===== src/rtl/cc_cond_unit.sv =====
// cc_cond_unit: execute-stage condition-code register and Y86 condition
// evaluator. Latches ALU ZSO flags on request and presents a registered
// jump/cmov condition (cnd) with a valid flag and an error pulse for
// unsupported condition codes.
//
// Optional feature macro: CC_BYPASS_EN
//   defined   : an evaluation in the same cycle as an accepted CC write sees
//               the incoming zso_in flags (cmp + jXX in one execute slot).
//   undefined : evaluation always uses the registered cc value.
module cc_cond_unit #(
    parameter logic [2:0] CC_RESET = 3'b100,
    parameter int         IFUN_W   = 4
) (
    input  logic              clk,
    input  logic              rst,
    input  logic [2:0]        zso_in,
    input  logic              set_cc,
    input  logic              exc_block,
    input  logic              eval_valid,
    input  logic [IFUN_W-1:0] ifun,
    input  logic              stall,
    input  logic              bubble,
    output logic [2:0]        cc,
    output logic              cnd,
    output logic              cnd_valid,
    output logic              cnd_err
);

    localparam int IFUN_MAX = 6;

    typedef enum logic [2:0] {
        C_ALWAYS = 3'd0,
        C_LE     = 3'd1,
        C_L      = 3'd2,
        C_E      = 3'd3,
        C_NE     = 3'd4,
        C_GE     = 3'd5,
        C_G      = 3'd6
    } cond_e;

    logic       cc_wr;
    logic [2:0] src;
    logic       flag_z;
    logic       flag_s;
    logic       flag_o;
    logic       lt;
    logic       ifun_bad;
    logic       cond_raw;
    logic       cnd_d;
    logic       err_d;
    cond_e      cond_sel;

    // Decide whether the CC register accepts a write and which flags feed the evaluator.
    always_comb begin
        cc_wr = set_cc && !exc_block && !bubble;
`ifdef CC_BYPASS_EN
        src   = cc_wr ? zso_in : cc;
`else
        src   = cc;
`endif
        flag_z = src[2];
        flag_s = src[1];
        flag_o = src[0];
        lt     = flag_s ^ flag_o;
    end

    // Condition evaluation; codes above 6 never assert cnd and raise cnd_err instead.
    always_comb begin
        ifun_bad = (int'(ifun) > IFUN_MAX);
        cond_sel = C_ALWAYS;
        if (!ifun_bad) begin
            cond_sel = cond_e'(ifun[2:0]);
        end
        cond_raw = 1'b0;
        case (cond_sel)
            C_ALWAYS: cond_raw = 1'b1;
            C_LE:     cond_raw = lt | flag_z;
            C_L:      cond_raw = lt;
            C_E:      cond_raw = flag_z;
            C_NE:     cond_raw = !flag_z;
            C_GE:     cond_raw = !lt;
            C_G:      cond_raw = !lt && !flag_z;
            default:  cond_raw = 1'b0;
        endcase
        cnd_d = eval_valid && !ifun_bad && cond_raw;
        err_d = eval_valid && ifun_bad;
    end

    // Register update: bubble squashes the result (even when stalled), stall freezes, otherwise advance.
    always_ff @(posedge clk or posedge rst) begin
        if (rst) begin
            cc        <= CC_RESET;
            cnd       <= 1'b0;
            cnd_valid <= 1'b0;
            cnd_err   <= 1'b0;
        end else if (bubble) begin
            cnd       <= 1'b0;
            cnd_valid <= 1'b0;
            cnd_err   <= 1'b0;
        end else if (!stall) begin
            if (cc_wr) begin
                cc <= zso_in;
            end
            cnd       <= cnd_d;
            cnd_valid <= eval_valid;
            cnd_err   <= err_d;
        end
    end

endmodule


===== config.mk =====
export PLATFORM = ihp-sg13g2
export DESIGN_NAME = cc_cond_unit
export DESIGN_NICKNAME = d
export VERILOG_FILES = /design/src/rtl/cc_cond_unit.sv
export SDC_FILE = /design/constraint.sdc
export NUM_CORES = 1
export LEC_CHECK = 0
export BUFFER_PORTS_ARGS = -buffer_cell sg13g2_buf_2
export CAP_MARGIN = 20
export CORE_AREA = 20 20 83 86
export DETAILED_ROUTE_END_ITERATION = 10
export DIE_AREA = 0 0 103 106
export HOLD_SLACK_MARGIN = 0.05
export PLACE_DENSITY = 0.34
export SYNTH_ARGS = -nofsm -noshare
export SYNTH_HDL_FRONTEND = slang
export SYNTH_SLANG_ARGS = --single-unit
export TNS_END_PERCENT = 10

===== constraint.sdc =====
create_clock -name clk -period 0.8 [get_ports clk]
set_input_delay 0.2 -clock clk [delete_from_list [all_inputs] [get_ports clk]]
set_output_delay 0.2 -clock clk [all_outputs]
set_load 0.1 [all_outputs]

==> metrics, run 1 <==
drt wl/cell=22.9 um; largest family of logic cells by synthesized area=simple AND/OR/NAND/NOR gates; vias in the first global route=389; Worst-path clk slew=0.04 ns; mux share of post-synthesis cell area=5.94%; Rel. slew slack=91.4%; critical-path cell list=buf_2; Top Ports=20; XOR/XNOR Fraction of Synth Area=2.37%; starting DRC count in detailed routing=8; CTS Sinks=6; Die Span Y=106 um; fillers=281; FF+latch count, synth=6; RSZ-0062 raised after global routing=yes; Max clock buf depth=2; H-tree lvl count=1; total power draw=928 uW; Worst Max-Slew Pin Slew=0.216 ns; CTS Buf Count=3; synthesized cell area=611 sq um; # DRC=0; CP max-delay cell=buf_2; Post-Route Setup TNS=0 ns; hold crit path type=in2reg; starting density of the core=16.2%; Final period util=94.5%; Crit. End Element=output pin; Core ar.=3770 sq um; R2R setup slack=0.06 ns; pre-CTS setup slack=0.0135 ns; max-cap viol count=0; Post-DRT Antenna Nets=0; Hold Vio Cnt, Final=0; critical path's top delay family=buffers and inverters; placed cell area=827 sq um; Leak=182 nW; Max Fclk=1.32 GHz; ant diodes=0; Routed Metal4 length=0 um; Pre-antenna DRT Iters=2; DRT Wirelength=1510 um; Rows=16; pin count of the biggest net entering global routing=7; tap cell count=0; Synth Instances=39; crit path max fanout=3; Crit Path Class=reg2out; Metal3 wire length=822 um; Worst-Skew Late Latency=0.14 ns; ratio of cells with drive above 1 in the final layout=43.9%; first-pass GRT wire length=2460 um; Die X=103 um; Post-Synthesis Net Count=53; GP Congestion=0.505; VDD IR-drop max=5.01 mV; CTS root buf=buf_2; register area share after synthesis=48.1%; WL Metal2=692 um; Final WS setup=0.0440 ns; reg2reg end=cnd$_DFFE_PP0P_; Worst Hold Depth=2; dpl cells=62; Slew Limit Fails=0; Buf/Inv on CP=1; via/cell ratio=4.89; total congestion overflow=0; Mean Syn Cell Area=15.7 sq um; Die ar.=10900 sq um; hold worst-path end=cc[2]$_DFFE_PP1P_; post-synth cell types=18; worst-case reg-to-reg path depth=4; Setup Buffers After CTS=0; simple-gate portion of the synthesized area=23.7%; startpoint types=flip-flop; fin area=878 sq um; pins over their fanout limit=0; min-delay src=zso_in[2]; Cell Pwr Density=1060 nW/um^2; dpl hpwl=1320 um; crit path DAT=0.56 ns; Area Growth Syn to Fin=43.6%; Reg-to-Reg Start=cc[1]$_DFFE_PP0P_; peak per-stage delay on the critical path=0.22 ns; run status=completed; Non-Filler Instances=66; vias=323; Worst Skew=0.00239 ns; Layout Nets=81; # port buffers=19; Yosys warning total=1; hold buffer count at cts=0; initial antenna violation count=0; total track usage=2.19%; min cycle time layout=0.756 ns; clock tree from TritonCTS=built; Final Setup Violations=0; worst path required time=0.60 ns; complex-gate fraction of the synthesized area=16.3%
==> sequential cells by signal (all words and copies together) (netlist names) <==
signal / count
cnd: 1
cnd_err: 1
cnd_valid: 1
cc: 3
==> through the flow <==
| stage | hold slack, ns | utilization [%] |
|---|---|---|
| 2_1_floorplan | 0.256 | - |
| 3_3_place_gp | 0.306 | 21.9 |
| 3_5_place_dp | 0.303 | 21.9 |
| 4_1_cts | 0.190 | 23.0 |
| 5_1_grt | 0.193 | 23.3 |
| 6_report | 0.197 | 23.3 |
==> synth_stat cells <==
cell	count	area share [%]
a21oi_1	2	3.0
a21o_1	1	2.1
inv_1	4	3.6
a22oi_1	3	5.3
nand2b_1	1	1.5
or2_1	1	1.5
nor2b_1	2	3.0
nand4_1	1	1.8
nor2_1	3	3.6
nand2_1	3	3.6
dfrbpq_1	6	48
xnor2_1	1	2.4
nand3b_1	2	4.2
and2_1	1	1.5
mux2_1	2	5.9
nor2_2	1	1.8
o21ai_1	4	5.9
nand3_1	1	1.5
==> worst max path at each step <==
| stage | start | endpoint | slack, ns | cells past startpoint |
|---|---|---|---|---|
| after floorplan | cc[1]$_DFFE_PP0P_ | cnd$_DFFE_PP0P_ | -0.04 | 4 |
| after global placement | stall | cnd$_DFFE_PP0P_ | 0.002 | 6 |
| after detailed placement | bubble | cc[1]$_DFFE_PP0P_ | 0.01 | 5 |
| after CTS | cc[2]$_DFFE_PP1P_ | cc[2] | 0.009 | 2 |
| after global routing | cc[1]$_DFFE_PP0P_ | cnd$_DFFE_PP0P_ | -0.0006 | 4 |
| final | cc[1]$_DFFE_PP0P_ | cc[1] | 0.04 | 1 |
==> where the power goes <==
group	switching, mW	total [mW]	internal, mW
registers	0.0214	0.481	0.460
clock network	0.0680	0.156	0.0876
logic	0.194	0.291	0.0974
==> routing by layer <==
metal	vias to the layer above	GRT usage, %	part of all wire (%)
Metal4	0	0	0
Metal1	192	-	-
Metal5	-	0	0
Metal3	0	4.21	54
Metal2	131	4.55	46
==> cell families after synthesis <==
| logic type | count (synthesis) |
|---|---|
| and+or+nand+nor | 16 |
| DFF | 6 |
| xor gates and xnor gates | 1 |
| AOI/OAI and AO/OA | 10 |
| buffers and inverters | 4 |
| muxes | 2 |
==> worst register-to-register path: stages (launching register included) <==
cell and delay, ns:
dfrbpq_2 0.19, xnor2_1 0.14, o21ai_1 0.12, a22oi_1 0.07, a22oi_1 0.08
==> placed cells by master (no fill, tap or decap), drive strengths merged <==
master,n
a21o,1
a21oi,2
a22oi,3
and2,1
buf,27
dfrbpq,6
inv,4
mux2,2
nand2,3
nand2b,1
nand3,1
nand3b,2
nand4,1
nor2,4
nor2b,2
o21ai,4
or2,1
xnor2,1
==> cell type report <==
type / count / area [sq um] / share of cell area [%]
clock buffer: 4 / 34.5 / 3.93
sequential: 6 / 301 / 34.3
timing repair buffer: 23 / 225 / 25.6
inverter: 4 / 21.8 / 2.48
multi-input combinational: 29 / 296 / 33.7
==> repair_timing <==
action / CTS / global route
pin swaps: 0 / 0
resized for setup: 1 / 2
setup endpoints to repair: 1 / 2
Note: power is estimated with default switching activity, not from simulation.
==> inputs of run 2 (changes only) <==
--- a/config.mk
+++ b/config.mk
@@ -12,6 +12,7 @@
 export DIE_AREA = 0 0 103 106
 export HOLD_SLACK_MARGIN = 0.05
 export PLACE_DENSITY = 0.34
+export RECOVER_POWER = 100
 export SYNTH_ARGS = -nofsm -noshare
 export SYNTH_HDL_FRONTEND = slang
 export SYNTH_SLANG_ARGS = --single-unit
==> run 2 against run 1 <==
  * Fmax shrank 0.18%
  * Die area stayed put
  * Critical path depth unchanged
  * Flip-flop and latch count did not move
  * Sequential share of layout area rose by 0.43 points
  * Non-clock buffer count is the same
  * Via count down 1.5%
  * Worst hold slack worse by 0.00090 ns
  * Power down 0.13%
==> metrics, run 2 (synthesis gave the netlist of run 1 again) <==
Die Span Y=106 um (unchanged); Die ar.=10900 sq um (unchanged); clock tree from TritonCTS=built; pre-CTS setup slack=0.0135 ns (unchanged); Reg power frac=51.9% (about the same); CP max-delay cell=buf_2; RSZ-0062 raised after global routing=yes; Non-Filler Instances=66 (unchanged); max-cap viol count=0 (unchanged); hold buffer count at cts=0 (unchanged); starting density of the core=16.2% (unchanged); critical path's top delay family=buffers and inverters; Top Ports=20 (unchanged); hold crit path type=in2reg; worst hold margin=0.196 ns (-0.000898 ns); switching part of the total=30.6% (+0.11 points); Buf/Inv on CP=1 (unchanged); Psw=284 uW (+0.25%); Layout Nets=81 (unchanged); via/cell ratio=4.82 (-1.5%); CTS root buf=buf_2; H-tree lvl count=1 (unchanged); Pre-antenna DRT Iters=3 (+1); critical-path cell list=buf_2; Rows=16 (unchanged); Cell Pwr Density=1070 nW/um^2 (+1.1%); vias=318 (-1.5%); Slew Limit Fails=0 (unchanged); startpoint types=flip-flop; Crit. End Element=output pin; Worst Max-Slew Pin Slew=0.216 ns (+0.0000889 ns); Final period util=94.7% (+0.17 points); # port buffers=19 (unchanged); commonest non-fill, non-tap cell in the layout=buf_2; Largest register FFs=3 (unchanged); pins over their fanout limit=0 (unchanged); Area Growth Syn to Fin=41.8%; Max clock buf depth=2 (unchanged); Core ar.=3770 sq um (unchanged); Leak=182 nW (+0.25%); first-pass GRT wire length=2460 um (unchanged); worst path required time=0.60 ns (about the same); drt wl/cell=22.9 um (-0.13%); Final Setup Violations=0 (unchanged); Rel. slew slack=91.4% (about the same); Worst-Skew Late Latency=0.14 ns (about the same); ant diodes=0 (unchanged); # DRC=0 (unchanged); Final WS setup=0.0427 ns (-0.00133 ns); DRT Wirelength=1510 um (-0.13%); total congestion overflow=0 (unchanged); GP Congestion=0.505 (unchanged); Post-DRT Antenna Nets=0 (unchanged); Hold Vio Cnt, Final=0 (unchanged); Worst-path clk slew=0.04 ns (about the same); crit path DAT=0.56 ns (about the same); Biggest register=cc; Max Fclk=1.32 GHz (-0.18%); ratio of cells with drive above 1 in the final layout=39.4% (-4.5 points); pin count of the biggest net entering global routing=7 (unchanged); Comb pwr share=31.2% (-0.2 points); dpl cells=62 (unchanged); vias in the first global route=389 (unchanged); total track usage=2.19% (unchanged); initial antenna violation count=0 (unchanged); R2R setup slack=0.06 ns (about the same); most frequent cells in the layout=20 x buf_2, 6 x buf_1, 4 x o21ai_1, 4 x inv_1, 4 x dfrbpq_2; min cycle time layout=0.757 ns (+0.00133 ns); crit path max fanout=3 (unchanged); dpl hpwl=1320 um (unchanged); Clk pwr share=16.9% (about the same); Die X=103 um (unchanged); Crit Path Class=reg2out; VDD IR-drop max=5.01 mV (about the same); starting DRC count in detailed routing=10 (+2); run status=completed; peak per-stage delay on the critical path=0.22 ns (about the same); CTS Buf Count=3 (unchanged); Pint=643 uW (-0.29%); CTS Sinks=6 (unchanged); Worst Skew=0.00156 ns (-0.000829 ns); tap cell count=0 (unchanged)
[run 2: final timing paths]
kind / from / endpoint / cells past startpoint
max in group asynchronous: rst / cc[2]$_DFFE_PP1P_ / 2
min in group asynchronous: rst / cnd$_DFFE_PP0P_ / 2
hold reg to reg: cnd_valid$_DFFE_PP0P_ / cnd_valid$_DFFE_PP0P_ / 2
hold / removal: zso_in[2] / cc[2]$_DFFE_PP1P_ / 2
setup / recovery: cc[1]$_DFFE_PP0P_ / cc[1] / 1
setup reg to reg: cc[1]$_DFFE_PP0P_ / cnd$_DFFE_PP0P_ / 4
[run 2: routing by layer]
layer | global-route usage [%] | wire length, um | vias up
Metal5 | 0 | 0 | -
Metal4 | 0 | 0 | 0
Metal3 | 4.21 | 814 | 0
Metal2 | 4.55 | 698 | 126
Metal1 | - | - | 192
[run 2: final cells by class]
type,instances,area [sq um]
multi-input cells,29,296
repair buffers,23,214
clock buffers,4,34.5
inverters,4,21.8
flip-flops and latches,6,301
fillers,280,2910
[run 2: what timing repair did]
item | 4_1_cts | 5_1_grt
pin swaps | 0 | 0
gates resized for setup | 1 | 2
setup buffers | 0 | 0
setup endpoints to repair | 1 | 2
[run 2: power by group through the flow]
stage          sequential, mW  combinational, mW  clock [mW]
2_1_floorplan           0.577              0.106           0
3_3_place_gp            0.485              0.283           0
3_5_place_dp            0.486              0.281           0
4_1_cts                 0.481              0.286       0.164
5_1_grt                 0.485              0.310       0.176
6_report                0.481              0.289       0.157
[run 2: through the flow]
step | total power [mW] | util (%) | instance area [sq um] | setup TNS, ns
floorplan | 0.683 | - | 617 | -0.0447
global placement | 0.768 | 21.9 | 827 | 0
detailed placement | 0.766 | 21.9 | 827 | 0
CTS | 0.930 | 23.0 | 867 | 0
global route | 0.971 | 23.0 | 867 | -0.000648
finish | 0.927 | 23.0 | 867 | 0
==> inputs of run 3 (changes only) <==
--- a/config.mk
+++ b/config.mk
@@ -13,6 +13,7 @@
 export HOLD_SLACK_MARGIN = 0.05
 export PLACE_DENSITY = 0.34
 export RECOVER_POWER = 100
+export SETUP_SLACK_MARGIN = 0.2
 export SYNTH_ARGS = -nofsm -noshare
 export SYNTH_HDL_FRONTEND = slang
 export SYNTH_SLANG_ARGS = --single-unit
==> run 3 against run 2 <==
  * Via count up 2.5%
  * Sequential power about the same
  * Critical path depth rose by 3
  * Register-to-register slack about the same
  * Fmax is 2.8% higher
  * Clock-buffer cell count stayed put
  * Die area is the same
  * First-iteration DRC count rose by 10%
  * Flip-flop and latch count did not move
  * Worst hold slack about the same
  * Clock power barely moved
  * Critical endpoint is now cnd$_DFFE_PP0P_
  * Largest cell class unchanged
==> metrics, run 3 (synthesis gave the netlist of run 1 again) <==
Reg power frac=50.7% (-1.2 points); pins over their fanout limit=0 (unchanged); switching part of the total=30.3% (-0.34 points); Hold Vio Cnt, Final=0 (unchanged); worst path required time=0.82 ns (+0.22 ns); Post-DRT Antenna Nets=0 (unchanged); Worst Hold Depth=2 (unchanged); peak per-stage delay on the critical path=0.20 ns (-0.02 ns); Worst-Skew Late Latency=0.14 ns (about the same); vias in the first global route=396 (+1.8%); # DRC=0 (unchanged); Rows=16 (unchanged); Routed Metal4 length=0 um (unchanged); GP Congestion=0.505 (unchanged); Cell Pwr Density=1060 nW/um^2 (-1.2%); Clk pwr share=16.5% (-0.4 points); min-delay src=zso_in[2]; RSZ-0062 raised after global routing=yes; busiest metal layer after global routing=Metal2; Crit Path Class=reg2reg; Pre-antenna DRT Iters=2 (-1); Reg-to-Reg Start=cc[1]$_DFFE_PP0P_; min cycle time layout=0.737 ns (-0.0206 ns); critical-path cell list=xnor2_1, o21ai_1, a22oi_1, a22oi_1; GRT Metal2 Usage=4.64% (+0.092 points); ratio of cells with drive above 1 in the final layout=35.8% (-3.6 points); Metal4 Use GR=0% (unchanged); crit path DAT=0.75 ns (+0.19 ns); # port buffers=19 (unchanged); R2R setup slack=0.06 ns (about the same); commonest non-fill, non-tap cell in the layout=buf_2; Pint=661 uW (+2.8%); Metal3 usage=4.21% (unchanged); reg2reg end=cnd$_DFFE_PP0P_; total track usage=2.21% (+0.019 points); critical path's top delay family=compound AO/OA/AOI/OAI gates; vias=326 (+2.5%); Core ar.=3770 sq um (unchanged); Die ar.=10900 sq um (unchanged); Crit. Startpoint=cc[1]$_DFFE_PP0P_; run status=completed; most frequent CP cell=a22oi_1; Largest register FFs=3 (unchanged); Rel. slew slack=93.5% (+2.1 points); clock tree from TritonCTS=built; most frequent cells in the layout=14 x buf_2, 8 x buf_1, 5 x buf_4; CTS Sinks=6 (unchanged); Metal3 wire length=816 um (+0.25%); Top Ports=20 (unchanged); CTS root buf=buf_2; Leak=180 nW (-1.1%); Max Fclk=1.36 GHz (+2.8%); Final Setup Violations=0 (unchanged); worst-case reg-to-reg path depth=4 (unchanged); initial antenna violation count=0 (unchanged); fin area=898 sq um (+3.6%); dpl hpwl=1320 um (unchanged); Max clock buf depth=2 (unchanged); H-tree lvl count=1 (unchanged); Comb pwr share=32.7% (+1.5 points); drt wl/cell=22.6 um (-1.4%); placed cell area=827 sq um (unchanged); Worst-path clk slew=0.04 ns (about the same); Buf/Inv on CP=0 (-1); crit path max fanout=3 (unchanged); Area Growth Syn to Fin=46.9%; Die X=103 um (unchanged); hold worst-path end=cc[2]$_DFFE_PP1P_; Layout Nets=82 (+1.2%); WL Metal2=697 um (-0.14%); first-pass GRT wire length=2510 um (+1.7%); pin count of the biggest net entering global routing=7 (unchanged); Psw=287 uW (+1.2%); VDD IR-drop max=4.76 mV (-5.0%); CP max-delay cell=dfrbpq_2; total power draw=948 uW (+2.3%); Final period util=92.1% (-2.6 points); Biggest register=cc; tap cell count=0 (unchanged); Worst Max-Slew Pin Slew=0.164 ns (-0.0520 ns); hold buffer count at cts=0 (unchanged); total congestion overflow=0 (unchanged); Crit. End Element=flip-flop; Die Span Y=106 um (unchanged); DRT Wirelength=1510 um (+0.13%); via/cell ratio=4.87 (+0.99%); hold crit path type=in2reg; CTS Buf Count=3 (unchanged); max-cap viol count=0 (unchanged); starting density of the core=16.2% (unchanged); Slew Limit Fails=0 (unchanged); ant diodes=0 (unchanged); starting DRC count in detailed routing=11 (+1); Worst Skew=0.00155 ns (-0.00000787 ns); startpoint types=flip-flop
run 3: repair_timing:
| item | in CTS | in global routing |
|---|---|---|
| pin swaps | 2 | 4 |
| setup buffers | 0 | 1 |
| gates resized for setup | 8 | 0 |
| endpoints found under the hold margin | 0 | 0 |
| setup endpoints to repair | 9 | 10 |
| cloned | 0 | 0 |
run 3: area by class of cell:
cell class | count | area (sq um)
multi-input combinational | 29 | 296
clock buffer | 4 | 34.5
fill | 281 | 2880
inverter | 4 | 21.8
sequential | 6 | 299
timing repair buffer | 24 | 247
run 3: worst max path at each step:
stage                                   end  slack (ns)  cells past startpoint
after detailed placement  cc[1]$_DFFE_PP0P_        0.01                      5
after CTS                   cnd$_DFFE_PP0P_        0.05                      4
final                       cnd$_DFFE_PP0P_        0.06                      4
after floorplan             cnd$_DFFE_PP0P_       -0.04                      4
after global routing        cnd$_DFFE_PP0P_       0.007                      4
after global placement      cnd$_DFFE_PP0P_       0.002                      6
run 3: routing by layer:
layer / up-vias / share of wire [%]
Metal2: 132 / 46
Metal5: - / 0
Metal3: 0 / 54
Metal1: 194 / -
Metal4: 0 / 0
run 3: per-stage QoR:
stage | utilization (%) | hold WS, ns | setup WS [ns] | TNS (ns) | std cells
6_report | 23.8 | 0.196 | 0.0633 | 0 | 67
4_1_cts | 24.0 | 0.190 | 0.0489 | 0 | 66
3_5_place_dp | 21.9 | 0.303 | 0.0135 | 0 | 62
2_1_floorplan | - | 0.256 | -0.0447 | -0.0447 | 39
3_3_place_gp | 21.9 | 0.306 | 0.00172 | 0 | 62
5_1_grt | 23.8 | 0.193 | 0.00678 | 0 | 67
run 3: power groups by stage:
stage	registers, mW	clock network [mW]	logic [mW]
after global routing	0.486	0.176	0.332
after detailed placement	0.486	0	0.281
after global placement	0.485	0	0.283
after floorplan	0.577	0	0.106
after CTS	0.484	0.164	0.309
final	0.481	0.157	0.310
